--- config.mk ---
export PLATFORM = ihp-sg13g2
export DESIGN_NAME = alu_multicycle
export DESIGN_NICKNAME = d
export VERILOG_FILES = /design/src/rtl/alu_multicycle.sv
export SDC_FILE = /design/constraint.sdc
export NUM_CORES = 1
export LEC_CHECK = 0
export ABC_CLOCK_PERIOD_IN_PS = 3600
export BUFFER_PORTS_ARGS = -buffer_cell sg13g2_buf_4
export CAP_MARGIN = 20
export CORE_ASPECT_RATIO = 0.6
export CORE_MARGIN = 22
export CORE_UTILIZATION = 62
export CTS_CLUSTER_SIZE = 5
export DETAILED_ROUTE_END_ITERATION = 10
export GPL_TIMING_DRIVEN = 0
export HOLD_SLACK_MARGIN = 0.03
export PLACE_DENSITY = 0.83
export SLEW_MARGIN = 10
export SYNTH_ARGS = -nofsm -noshare
export SYNTH_HDL_FRONTEND = slang
export SYNTH_SLANG_ARGS = --single-unit
export TNS_END_PERCENT = 30
--- constraint.sdc ---
create_clock -name clk_i -period 3.6 [get_ports clk_i]
set_clock_uncertainty 0.05 [all_clocks]
set_input_delay 0.36 -clock clk_i [delete_from_list [all_inputs] [get_ports clk_i]]
set_output_delay 0.36 -clock clk_i [all_outputs]
set_load 0.05 [all_outputs]
--- src/rtl/alu_multicycle.sv ---
`default_nettype none
// ============================================================================
// Module   : alu_multicycle
// Brief    : Registered ALU. add/sub/and/or finish in one cycle, and mul is a
//            32-iteration shift-and-add.
// Revision : 1.0 - initial release
// ============================================================================
module alu_multicycle (
    input  logic        clk_i,
    input  logic        rst_i,
    input  logic        start_i,
    input  logic [2:0]  ALUCtrl_i,
    input  logic [31:0] data1_i,
    input  logic [31:0] data2_i,
    output logic [31:0] data_o,
    output logic        zero_o,
    output logic        busy_o,
    output logic        done_o
);

    localparam logic [1:0] c_IDLE = 2'd0;
    localparam logic [1:0] c_MUL  = 2'd1;
    localparam logic [1:0] c_DONE = 2'd2;

    localparam logic [2:0] c_OP_AND = 3'b000;
    localparam logic [2:0] c_OP_OR  = 3'b001;
    localparam logic [2:0] c_OP_ADD = 3'b010;
    localparam logic [2:0] c_OP_SUB = 3'b110;
    localparam logic [2:0] c_OP_MUL = 3'b111;

    logic [1:0]  r_state;
    logic [31:0] r_data;
    logic        r_done;
    logic [31:0] r_acc;
    logic [31:0] r_mcand;
    logic [31:0] r_mplr;
    logic [4:0]  r_cnt;

    logic [31:0] w_alu;
    logic [31:0] w_acc_next;

    // Unsupported opcodes fall through to zero.
    always_comb begin
        w_alu = 32'd0;
        case (ALUCtrl_i)
            c_OP_ADD: w_alu = data1_i + data2_i;
            c_OP_SUB: w_alu = data1_i - data2_i;
            c_OP_AND: w_alu = data1_i & data2_i;
            c_OP_OR:  w_alu = data1_i | data2_i;
            default:  w_alu = 32'd0;
        endcase
    end

    assign w_acc_next = r_mplr[0] ? (r_acc + r_mcand) : r_acc;

    always_ff @(posedge clk_i) begin
        if (rst_i) begin
            r_state <= c_IDLE;
            r_data  <= 32'd0;
            r_done  <= 1'b0;
            r_acc   <= 32'd0;
            r_mcand <= 32'd0;
            r_mplr  <= 32'd0;
            r_cnt   <= 5'd0;
        end else begin
            case (r_state)
                c_IDLE: begin
                    r_done <= 1'b0;
                    if (start_i) begin
                        r_mcand <= data1_i;
                        r_mplr  <= data2_i;
                        r_acc   <= 32'd0;
                        r_cnt   <= 5'd0;
                        if (ALUCtrl_i == c_OP_MUL) begin
                            r_state <= c_MUL;
                        end else begin
                            r_data  <= w_alu;
                            r_done  <= 1'b1;
                            r_state <= c_DONE;
                        end
                    end
                end
                c_MUL: begin
                    r_acc   <= w_acc_next;
                    r_mcand <= r_mcand << 1;
                    r_mplr  <= r_mplr >> 1;
                    r_cnt   <= r_cnt + 5'd1;
                    // The final iteration's sum goes straight to the result.
                    if (r_cnt == 5'd31) begin
                        r_data  <= w_acc_next;
                        r_done  <= 1'b1;
                        r_state <= c_DONE;
                    end
                end
                c_DONE: begin
                    r_done  <= 1'b0;
                    r_state <= c_IDLE;
                end
                default: begin
                    r_done  <= 1'b0;
                    r_state <= c_IDLE;
                end
            endcase
        end
    end

    assign data_o = r_data;
    assign zero_o = (r_data == 32'd0);
    assign busy_o = (r_state != c_IDLE);
    assign done_o = r_done;

endmodule
`default_nettype wire

Yosys cells after proc, flatten, opt, wreduce, memory -nomap -nowiden
Index checks and enable logic that the tools add are counted.
{"block": "word_totals", "inputBits": 70, "ff_bits": 136}
{"block": "classes", "n_reduce_logical": 8, "n_bitwise": 2, "mux": 22, "n_eq_ne": 9, "addsub": 4}
{"operator": "$pmux 32 s2", "count": 4}
{"operator": "$mux 32", "count": 7}
{"operator": "$pmux 32 s4", "count": 1}
{"operator": "$add 32x32->32", "count": 2}
{"operator": "$and 32x32->32", "count": 1}
{"operator": "$logic_not 32->1", "count": 1}
{"operator": "$or 32x32->32", "count": 1}
{"operator": "$sub 32x32->32", "count": 1}
{"operator": "$pmux 5 s2", "count": 1}
{"operator": "$eq 3x3->1 const B", "count": 2}
{"operator": "$mux 2", "count": 3}
{"operator": "$ne 2x2->1 const B", "count": 3}
{"operator": "$add 5x1->5 const B", "count": 1}
{"operator": "$eq 5x5->1 const B", "count": 1}
{"operator": "$mux 5", "count": 1}
{"operator": "$pmux 2 s2", "count": 1}
{"operator": "$reduce_and 2->1", "count": 2}
{"operator": "$reduce_and 4->1", "count": 1}
{"operator": "$reduce_bool 2->1", "count": 2}
{"operator": "$eq 3x1->1 const B", "count": 1}
{"operator": "$eq 3x2->1 const B", "count": 1}
{"operator": "$logic_not 3->1", "count": 1}
{"operator": "$mux 1", "count": 3}
{"operator": "$eq 2x1->1 const B", "count": 1}
{"operator": "2 further kinds", "count": 2}

Depth between registers and ports, before layout
Gate-level depths: netlist of run 1.
{"block": "depth", "depth_word": 5, "depth_mapped": 26, "ltp_nobuf": 18}

Worst setup path before layout of run 1
Ideal clock, no wire load.
{"block": "synth_path", "path_kind": "input to register", "from": "input port data2_i[9]", "to": "register r_data[31], in the netlist data_o[31]", "stages": 23, "arrival_ps": 3068, "setup_time_ps": 122, "setup_slack_ps": 360, "t_required_ps": 3428, "path_cell_list": "buf_16 -> or4_1 -> buf_4 -> nor4_2 -> a221oi_1 -> nor4_2 -> nor4_1 -> nor4_2 -> and2_1 -> a221oi_1 -> buf_2 -> a221oi_1 -> nand2b_1 -> a22oi_1 -> buf_4 -> a21o_1 -> a221oi_1 -> buf_4 -> nor4_2 -> nor4_1 -> mux2_2 -> nor2_2 -> o21ai_1"}
{"block": "synth_between", "elab_chain_cells": 5, "elab_cells_between_ends": 6, "cone_classes": "2 x add/sub; 4 x mux"}
{"element": "from (decl)", "line": "14", "text": "input logic [31:0] data2_i,"}
{"element": "$sub 32x32->32 / $add 32x32->32 (equally long branches)", "line": "47, 46"}
{"element": "$pmux 32 s4 (*)", "line": "45", "text": "case (ALUCtrl_i)"}
{"element": "$mux 32 (*)", "line": "74", "text": "if (ALUCtrl_i == c_OP_MUL) begin"}
{"element": "$mux 32 (*)", "line": "69", "text": "if (start_i) begin"}
{"element": "$pmux 32 s2 (*)", "line": "66", "text": "case (r_state)"}
{"element": "to (signal assigned)", "line": "77", "text": "r_data <= w_alu;"}
{"element": "to (signal assigned)", "line": "90", "text": "r_data <= w_acc_next;"}
{"element": "to (decl)", "line": "32", "text": "logic [31:0] r_data;"}
Every way passes the cells marked *; elsewhere a longest branch is shown, timed or not. The select of a mux whose other input is x is not followed.
A chain may end at the register's enable or synchronous reset.

Final worst setup path of run 1
{"block": "layout_path", "from": "register r_mcand[2]", "to": "register r_data[8], in the netlist data_o[8]"}
{"block": "layout_between", "elab_chain_cells": 4}
{"element": "from (decl)", "line": "35", "text": "logic [31:0] r_mcand;"}
{"element": "from (signal assigned)", "line": "70", "text": "r_mcand <= data1_i;"}
{"element": "from (signal assigned)", "line": "85", "text": "r_mcand <= r_mcand << 1;"}
{"element": "$add 32x32->32", "line": "54", "text": "assign w_acc_next = r_mplr[0] ? (r_acc + r_mcand) : r_acc;"}
{"element": "$mux 32", "line": "54"}
{"element": "$mux 32", "line": "89", "text": "if (r_cnt == 5'd31) begin"}
{"element": "$pmux 32 s2", "line": "66"}
No other way between the ends. The select of a mux whose other input is x is not followed.

==> results.tsv, run 1 <==
stage	metric	value	unit
sta	Worst slew margin	79.0	%
placement	Final Wtd Congestion	0.549	
cells_and_area	Post-Layout Cell Count	2241	
clock_network	clock sink count	136	
grt	GR Util Metal4	0.892	%
drt	DRC errors left	0	
yosys	Syn Std Cell Area	0.0223	mm^2
power_and_ir_drop	clock power share	38.7	%
drt	initial drt markers	1336	
grt	antenna violations before repair	0	
cells_and_area	ratio of cells with drive above 1 in the final layout	8.26	%
floorplanning	Die W	289	um
drt	DR vias/cell	6.48	
drt	average wire per standard cell	30.2	um
floorplanning	tap cell count	0	
sta	Final WS setup	-0.0708	ns
grt	grt Metal2 use	33.0	%
setup_path	Crit. End Element	flip-flop	
grt	global-route wire length before repair	96900	um
setup_path	CP required	3.80	ns
sta	Max Clk Rate	272	MHz
grt	busiest grt layer	Metal2	
yosys	Mean Syn Cell Area	12.1	um^2
grt	vias in the first global route	13440	
sta	# setup viols final	4	
setup_path	Worst Path Max Fanout	5	
clock_network	CTS Buffer Depth	3	
grt	Metal3 Usage GRT	27.9	%
yosys	top post-synthesis cells by area	dfrbpq_1 (30%), a21oi_1 (9.9%), nand2_1 (8.7%)	
grt	GRT Residual Overflow	0	
sta	Slew Viols, Final	0	
yosys	Synth top area share	29.9	%
power_and_ir_drop	leakage	667	nW
clock_network	clock root buffer	buf_8	
sta	max-fanout violation count	1	
yosys	synthesized flop and latch total	136	
power_and_ir_drop	Seq pwr share	43.4	%
power_and_ir_drop	switching pwr	1.21	mW
power_and_ir_drop	Cell Int Power	3.78	mW
sta	setup TNS	-0.106	ns
setup_path	Critical Path Most Common Cell	buf_1	
clock_network	Num CTS Buffers	49	
yosys	Ys Warns	1	
setup_path	CP arrival	3.87	ns
grt	largest net degree at the start of global routing	17	
cells_and_area	filler instances	1663	
placement	DP HPWL	53600	um
yosys	Cells after Synth	1835	
drt	TritonRoute pass-1 iters	5	
cells_and_area	Antenna Cells	0	
yosys	post-synthesis sequential area ratio	29.9	%
setup_path	crit start category	flip-flop	
power_and_ir_drop	VDD IR-drop max	7.05	mV
clock_network	CTS H-tree depth	5	
floorplanning	die area	0.0550	mm^2
drt	Detail Route Antenna Nets	0	
cells_and_area	nets@finish	2305	
outcome	status	finished with violations	
floorplanning	core area	0.0351	mm^2
power_and_ir_drop	Cell Pwr Density	186	mW/mm^2
grt	Total GRT Usage	15.4	%
outcome	violated checks	fanout limit, setup timing	
power_and_ir_drop	Tot Pwr	4.99	mW
sta	Final period util	102	%
sta	fin crit period	3.67	ns
yosys	Yosys cell types	39	
power_and_ir_drop	sw frac	24.3	%
sta	Worst-Margin Slew	0.527	ns
floorplanning	initial core utilization	63.4	%
placement	port bufs	43	
floorplanning	Die Span Y	191	um
placement	Placed Cells	2110	
run	Max Cap Violations	0	
setup_path	slowest stage cell, crit path	a221oi_1	
floorplanning	FP Rows	38	
power_and_ir_drop	power share of the combinational group	18.0	%
clock_network	CTS tree	done	
floorplanning	IO Count	105	
clock_network	Clock Latency Late Sink	0.38	ns
cells_and_area	Area growth syn-to-layout	20.8	%
setup_path	CP delay by family, top	buffers and inverters	
drt	Post-Route WL	67600	um
setup_path	Max stage delay on crit path	0.22	ns
setup_path	Crit path buffers/inverters	24	
drt	via total after detailed routing	14520	
sta	RSZ-0062 raised after global routing	yes	
clock_network	Clock transition at path regs	0.03	ns
hold_path	Worst Hold Class	input pin to flip-flop	
setup_path	CP Class	flip-flop to flip-flop	
sta	final hold vios	0	
yosys	Yosys top cell by area	dfrbpq_1	
## cell usage in the layout (no fill, tap or decap), types with 24 or more instances in the layout
master,netlist,routed
xor2_1,38,38
nand3_1,26,26
buf_1,216,364
dfrbpq_1,136,135
nor2_1,251,249
buf_2,18,30
o21ai_1,151,151
buf_8,6,44
a22oi_1,49,49
a21oi_1,243,239
inv_1,62,70
a221oi_1,28,28
buf_4,10,59
tiehi,1,136
nand2_1,266,266
xnor2_1,112,112
nor3_1,26,24
a21o_1,26,26
and2_1,24,24
or2_1,28,28
## worst min-delay path: stages
cell	delay (ns)
buf_1	0.09
a22oi_1	0.08
nor2_1	0.04
## layer usage
layer / vias to the layer above / wire length, um
Metal1: 6820 / -
Metal2: 6583 / 27400
Metal3: 1044 / 32900
Metal4: 73 / 6310
Metal5: - / 946
## logic make-up after synthesis
group / count (synthesis) / synth area share, %
muxes: 2 / 0.171
xor gates and xnor gates: 150 / 9.79
DFF: 136 / 29.9
and+or+nand+nor: 733 / 27.2
other: 1 / 0.0326
AOI/OAI and AO/OA: 499 / 21.9
buffers and inverters: 314 / 11.0
## flip-flops by register name, summed over array words and instances (netlist names)
signal   cells
data_o      32
r_acc       32
r_mcand     32
r_mplr      32
r_cnt        5
r_state      2
done_o       1
## final timing paths
path / startpoint / to / slack (ns) / cells past startpoint
max: r_mcand[2] / data_o[8] / -0.07 / 37
min: data2_i[31] / r_mplr[31] / 0.19 / 3
max reg2reg: r_mcand[2] / data_o[8] / -0.07 / 37
min reg2reg: r_mplr[27] / r_mplr[27] / 0.25 / 2
## synthesized netlist by cell type (all sizes together)
library cell  count
buf             252
or3               8
nor2b            14
a22oi            49
a21oi           245
mux2              2
and4              4
inv              62
a221oi           28
nand4            15
xnor2           112
nand2           268
nor4             27
and3              5
a21o             26
or4               3
nand2b           18
xor2             38
nand3b           11
nand3            26
o21ai           151
nor3             28
or2              29
and2             24
tiehi             1
nor2            253
dfrbpq          136
## area by class of cell
cell class	instances	area, um^2	share of cell area [%]
Inverter	62	337	1.26
Multi-Input combinational cell	1384	13200	49.2
Tie cell	136	987	3.67
Buffer	250	2130	7.91
Clock buffer	49	1500	5.60
Clock inverter	8	43.5	0.162
Sequential cell	136	6660	24.8
Timing Repair Buffer	216	1990	7.42
## power by group through the flow
stage               Clock (mW)  Combinational [mW]  Sequential [mW]
finish                    1.93               0.896             2.16
global route              2.00               0.954             2.17
CTS                       1.91               0.836             2.16
detailed placement           0               0.822             2.18
global placement             0               0.755             2.18
floorplan                    0               0.532             2.20
## through the flow
step / setup WS, ns / hold WS (ns) / util (%) / instance area [um^2]
after floorplan: 0.360 / 0.234 / - / 23200
after global routing: -0.238 / 0.176 / 76.6 / 26900
final: -0.0708 / 0.186 / 76.6 / 26900
after CTS: 0.0170 / 0.168 / 74.7 / 26200
after detailed placement: -0.893 / 0.247 / 70.0 / 24600
after global placement: -0.159 / 0.244 / 68.0 / 23900
## what timing repair did
item / in CTS / in global routing
setup buffers: 3 / 73
endpoints found under the setup margin: 8 / 9
hold buffers: 0 / 0
pin swaps: 3 / 36
gates resized for setup: 16 / 28
gates cloned: 0 / 0
Power figures use the tool's default switching activity.
==> run 2: changes to the inputs <==
--- a/config.mk
+++ b/config.mk
@@ -15,7 +15,7 @@
 export DETAILED_ROUTE_END_ITERATION = 10
 export GPL_TIMING_DRIVEN = 0
 export HOLD_SLACK_MARGIN = 0.03
-export PLACE_DENSITY = 0.83
+export PLACE_DENSITY = 0.8
 export SLEW_MARGIN = 10
 export SYNTH_ARGS = -nofsm -noshare
 export SYNTH_HDL_FRONTEND = slang
==> run 2 against run 1 <==
The run ends with fanout limit unresolved. Sequential power hardly changed. Routed wire length is 1.9% lower. Fmax is 2.4% higher. Count of clock-buffer cells in the layout stayed put. Critical path type is now input pin to flip-flop. Largest power group unchanged.
==> results.tsv, run 2 (synthesis gave the netlist of run 1 again) <==
stage	metric	value	unit	change
floorplanning	Die W	289	um	unchanged
cells_and_area	Antenna Cells	0		unchanged
clock_network	CTS H-tree depth	5		unchanged
hold_path	hold path depth	3		unchanged
power_and_ir_drop	leakage	676	nW	+1.4%
sta	Worst slew margin	79.9	%	+0.95 points
outcome	status	finished with violations		
cells_and_area	ratio of cells with drive above 1 in the final layout	8.28	%	+0.029 points
setup_path	r2r endpoint	data_o[31]		
drt	via total after detailed routing	14057		-3.2%
hold_path	min-delay src	data2_i[31]		
sta	setup TNS	0	ns	+0.106 ns
sta	final hold vios	0		unchanged
setup_path	CP Class	input pin to flip-flop		
hold_path	Worst Hold Class	input pin to flip-flop		
sta	# setup viols final	0		-4
cells_and_area	Post-Layout Cell Count	2197		-2.0%
floorplanning	FP Rows	38		unchanged
cells_and_area	most frequent cells in the layout	buf_1 (322), nand2_1 (266), nor2_1 (251), a21oi_1 (242), o21ai_1 (151)		
cells_and_area	filler instances	1741		+4.7%
sta	Max Clk Rate	279	MHz	+2.4%
cells_and_area	most common cell after layout, fill and taps aside	buf_1		
floorplanning	IO Count	105		unchanged
drt	average wire per standard cell	30.2	um	about the same
drt	DR vias/cell	6.40		-1.2%
drt	Post-Route WL	66300	um	-1.9%
setup_path	reg-to-reg setup timing slack	0.15	ns	+0.22 ns
clock_network	Num CTS Buffers	49		unchanged
floorplanning	tap cell count	0		unchanged
outcome	violated checks	fanout limit		
grt	largest net degree at the start of global routing	17		unchanged
placement	Final Wtd Congestion	0.537		-2.0%
placement	DP HPWL	53500	um	-0.21%
grt	vias in the first global route	13318		-0.91%
grt	Total GRT Usage	15.5	%	+0.050 points
sta	Slew Viols, Final	0		unchanged
cells_and_area	Area growth syn-to-layout	19.2	%	
clock_network	CTS Buffer Depth	3		unchanged
floorplanning	Die Span Y	191	um	unchanged
setup_path	CP arrival	3.78	ns	-0.09 ns
setup_path	CP required	3.80	ns	about the same
drt	DRC errors left	0		unchanged
floorplanning	core area	0.0351	mm^2	unchanged
setup_path	r2r worst-path depth	25		-32%
sta	RSZ-0062 raised after global routing	yes		
clock_network	Clock transition at path regs	0.02	ns	about the same
drt	Detail Route Antenna Nets	0		unchanged
run	Max Cap Violations	0		unchanged
grt	global-route wire length before repair	96400	um	-0.51%
setup_path	reg-to-reg critical path startpoint	r_mcand[2]		
clock_network	clock root buffer	buf_8		
clock_network	Clock Latency Late Sink	0.38	ns	about the same
hold_path	Worst Hold Path EP	r_mplr[31]		
power_and_ir_drop	Cell Pwr Density	188	mW/mm^2	+1.0%
sta	max-fanout violation count	1		unchanged
drt	TritonRoute pass-1 iters	5		unchanged
cells_and_area	nets@finish	2261		-1.9%
clock_network	CTS tree	done		
sta	Worst-Margin Slew	0.503	ns	-0.0238 ns
setup_path	Crit. End Element	flip-flop		
setup_path	crit start category	input pin		
placement	port bufs	43		unchanged
clock_network	clock sink count	136		unchanged
sta	Final period util	99.6	%	-2.4 points
grt	antenna violations before repair	0		unchanged
setup_path	Worst Path Max Fanout	8		+3
floorplanning	initial core utilization	63.4	%	unchanged
power_and_ir_drop	VDD IR-drop max	4.70	mV	-33%
floorplanning	die area	0.0550	mm^2	unchanged
sta	fin crit period	3.58	ns	-0.0867 ns
grt	GRT Residual Overflow	0		unchanged
placement	Placed Cells	2110		unchanged
drt	initial drt markers	1230		-7.9%
==> run 2: layer usage <==
metal	share of wire (%)	routed length (um)	vias to the layer above	GRT usage, %
Metal5	1.5	973	-	0.624
Metal2	41	27200	6414	33.0
Metal4	7.8	5180	58	0.964
Metal1	-	-	6728	-
Metal3	50	32900	857	27.8
==> run 2: area by class of cell <==
class / instances / area, um^2 / area share, %
multi-input cells: 1384 / 13200 / 49.8
flip-flops and latches: 136 / 6660 / 25.1
plain buffers: 246 / 2080 / 7.84
repair buffers: 176 / 1690 / 6.39
clock buffers: 49 / 1500 / 5.67
tie cells: 136 / 987 / 3.72
inverters: 62 / 337 / 1.27
clock inverters: 8 / 43.5 / 0.164
==> run 2: critical path, cell delays in order <==
cell	delay [ns]
buf_8	0.06
buf_1	0.15
or4_1	0.21
buf_4	0.09
nor4_2	0.17
a221oi_1	0.16
nor4_2	0.24
buf_1	0.13
nor4_2	0.05
nor4_2	0.22
nand2_1	0.09
o21ai_1	0.15
buf_2	0.13
buf_1	0.07
nand3b_1	0.08
a21oi_1	0.09
a22oi_1	0.12
buf_4	0.12
a21o_1	0.13
a221oi_1	0.22
buf_4	0.17
buf_1	0.09
o21ai_1	0.07
o21ai_1	0.07
xnor2_1	0.08
a221oi_1	0.18
o21ai_1	0.08
==> run 2: worst max-delay path by stage <==
stage | startpoint | endpoint | slack, ns | cells past startpoint
3_3_place_gp | ALUCtrl_i[1] | data_o[31] | -0.19 | 26
3_5_place_dp | ALUCtrl_i[0] | data_o[31] | -0.83 | 28
4_1_cts | data2_i[2] | data_o[30] | 0.0001 | 24
6_report | data2_i[11] | data_o[29] | 0.02 | 27
2_1_floorplan | data2_i[9] | data_o[31] | 0.36 | 23
5_1_grt | data2_i[11] | data_o[31] | -0.05 | 26
==> run 2: per-stage QoR <==
step | setup slack (ns) | hold slack (ns) | cell area (um^2) | power, mW | util (%)
floorplan | 0.360 | 0.234 | 23200 | 2.74 | -
global placement | -0.193 | 0.244 | 23900 | 2.93 | 68.0
detailed placement | -0.827 | 0.247 | 24600 | 3.00 | 70.0
CTS | 0.000112 | 0.171 | 26200 | 4.92 | 74.6
global route | -0.0515 | 0.188 | 26500 | 5.11 | 75.6
finish | 0.0159 | 0.192 | 26500 | 4.98 | 75.6
==> run 2: power by group <==
part / internal (mW) / switching (mW) / total (mW)
registers: 2.14 / 0.0304 / 2.17
logic: 0.310 / 0.571 / 0.881
clock network: 1.32 / 0.605 / 1.93
total: 3.77 / 1.21 / 4.98
==> run 2: what timing repair did <==
action                                  in CTS  in global routing
pin swaps                                    4                 32
cloned                                       0                  0
hold buffers                                 0                  0
endpoints found under the setup margin       7                  9
resized for setup                           16                 22
setup buffers                                1                 35
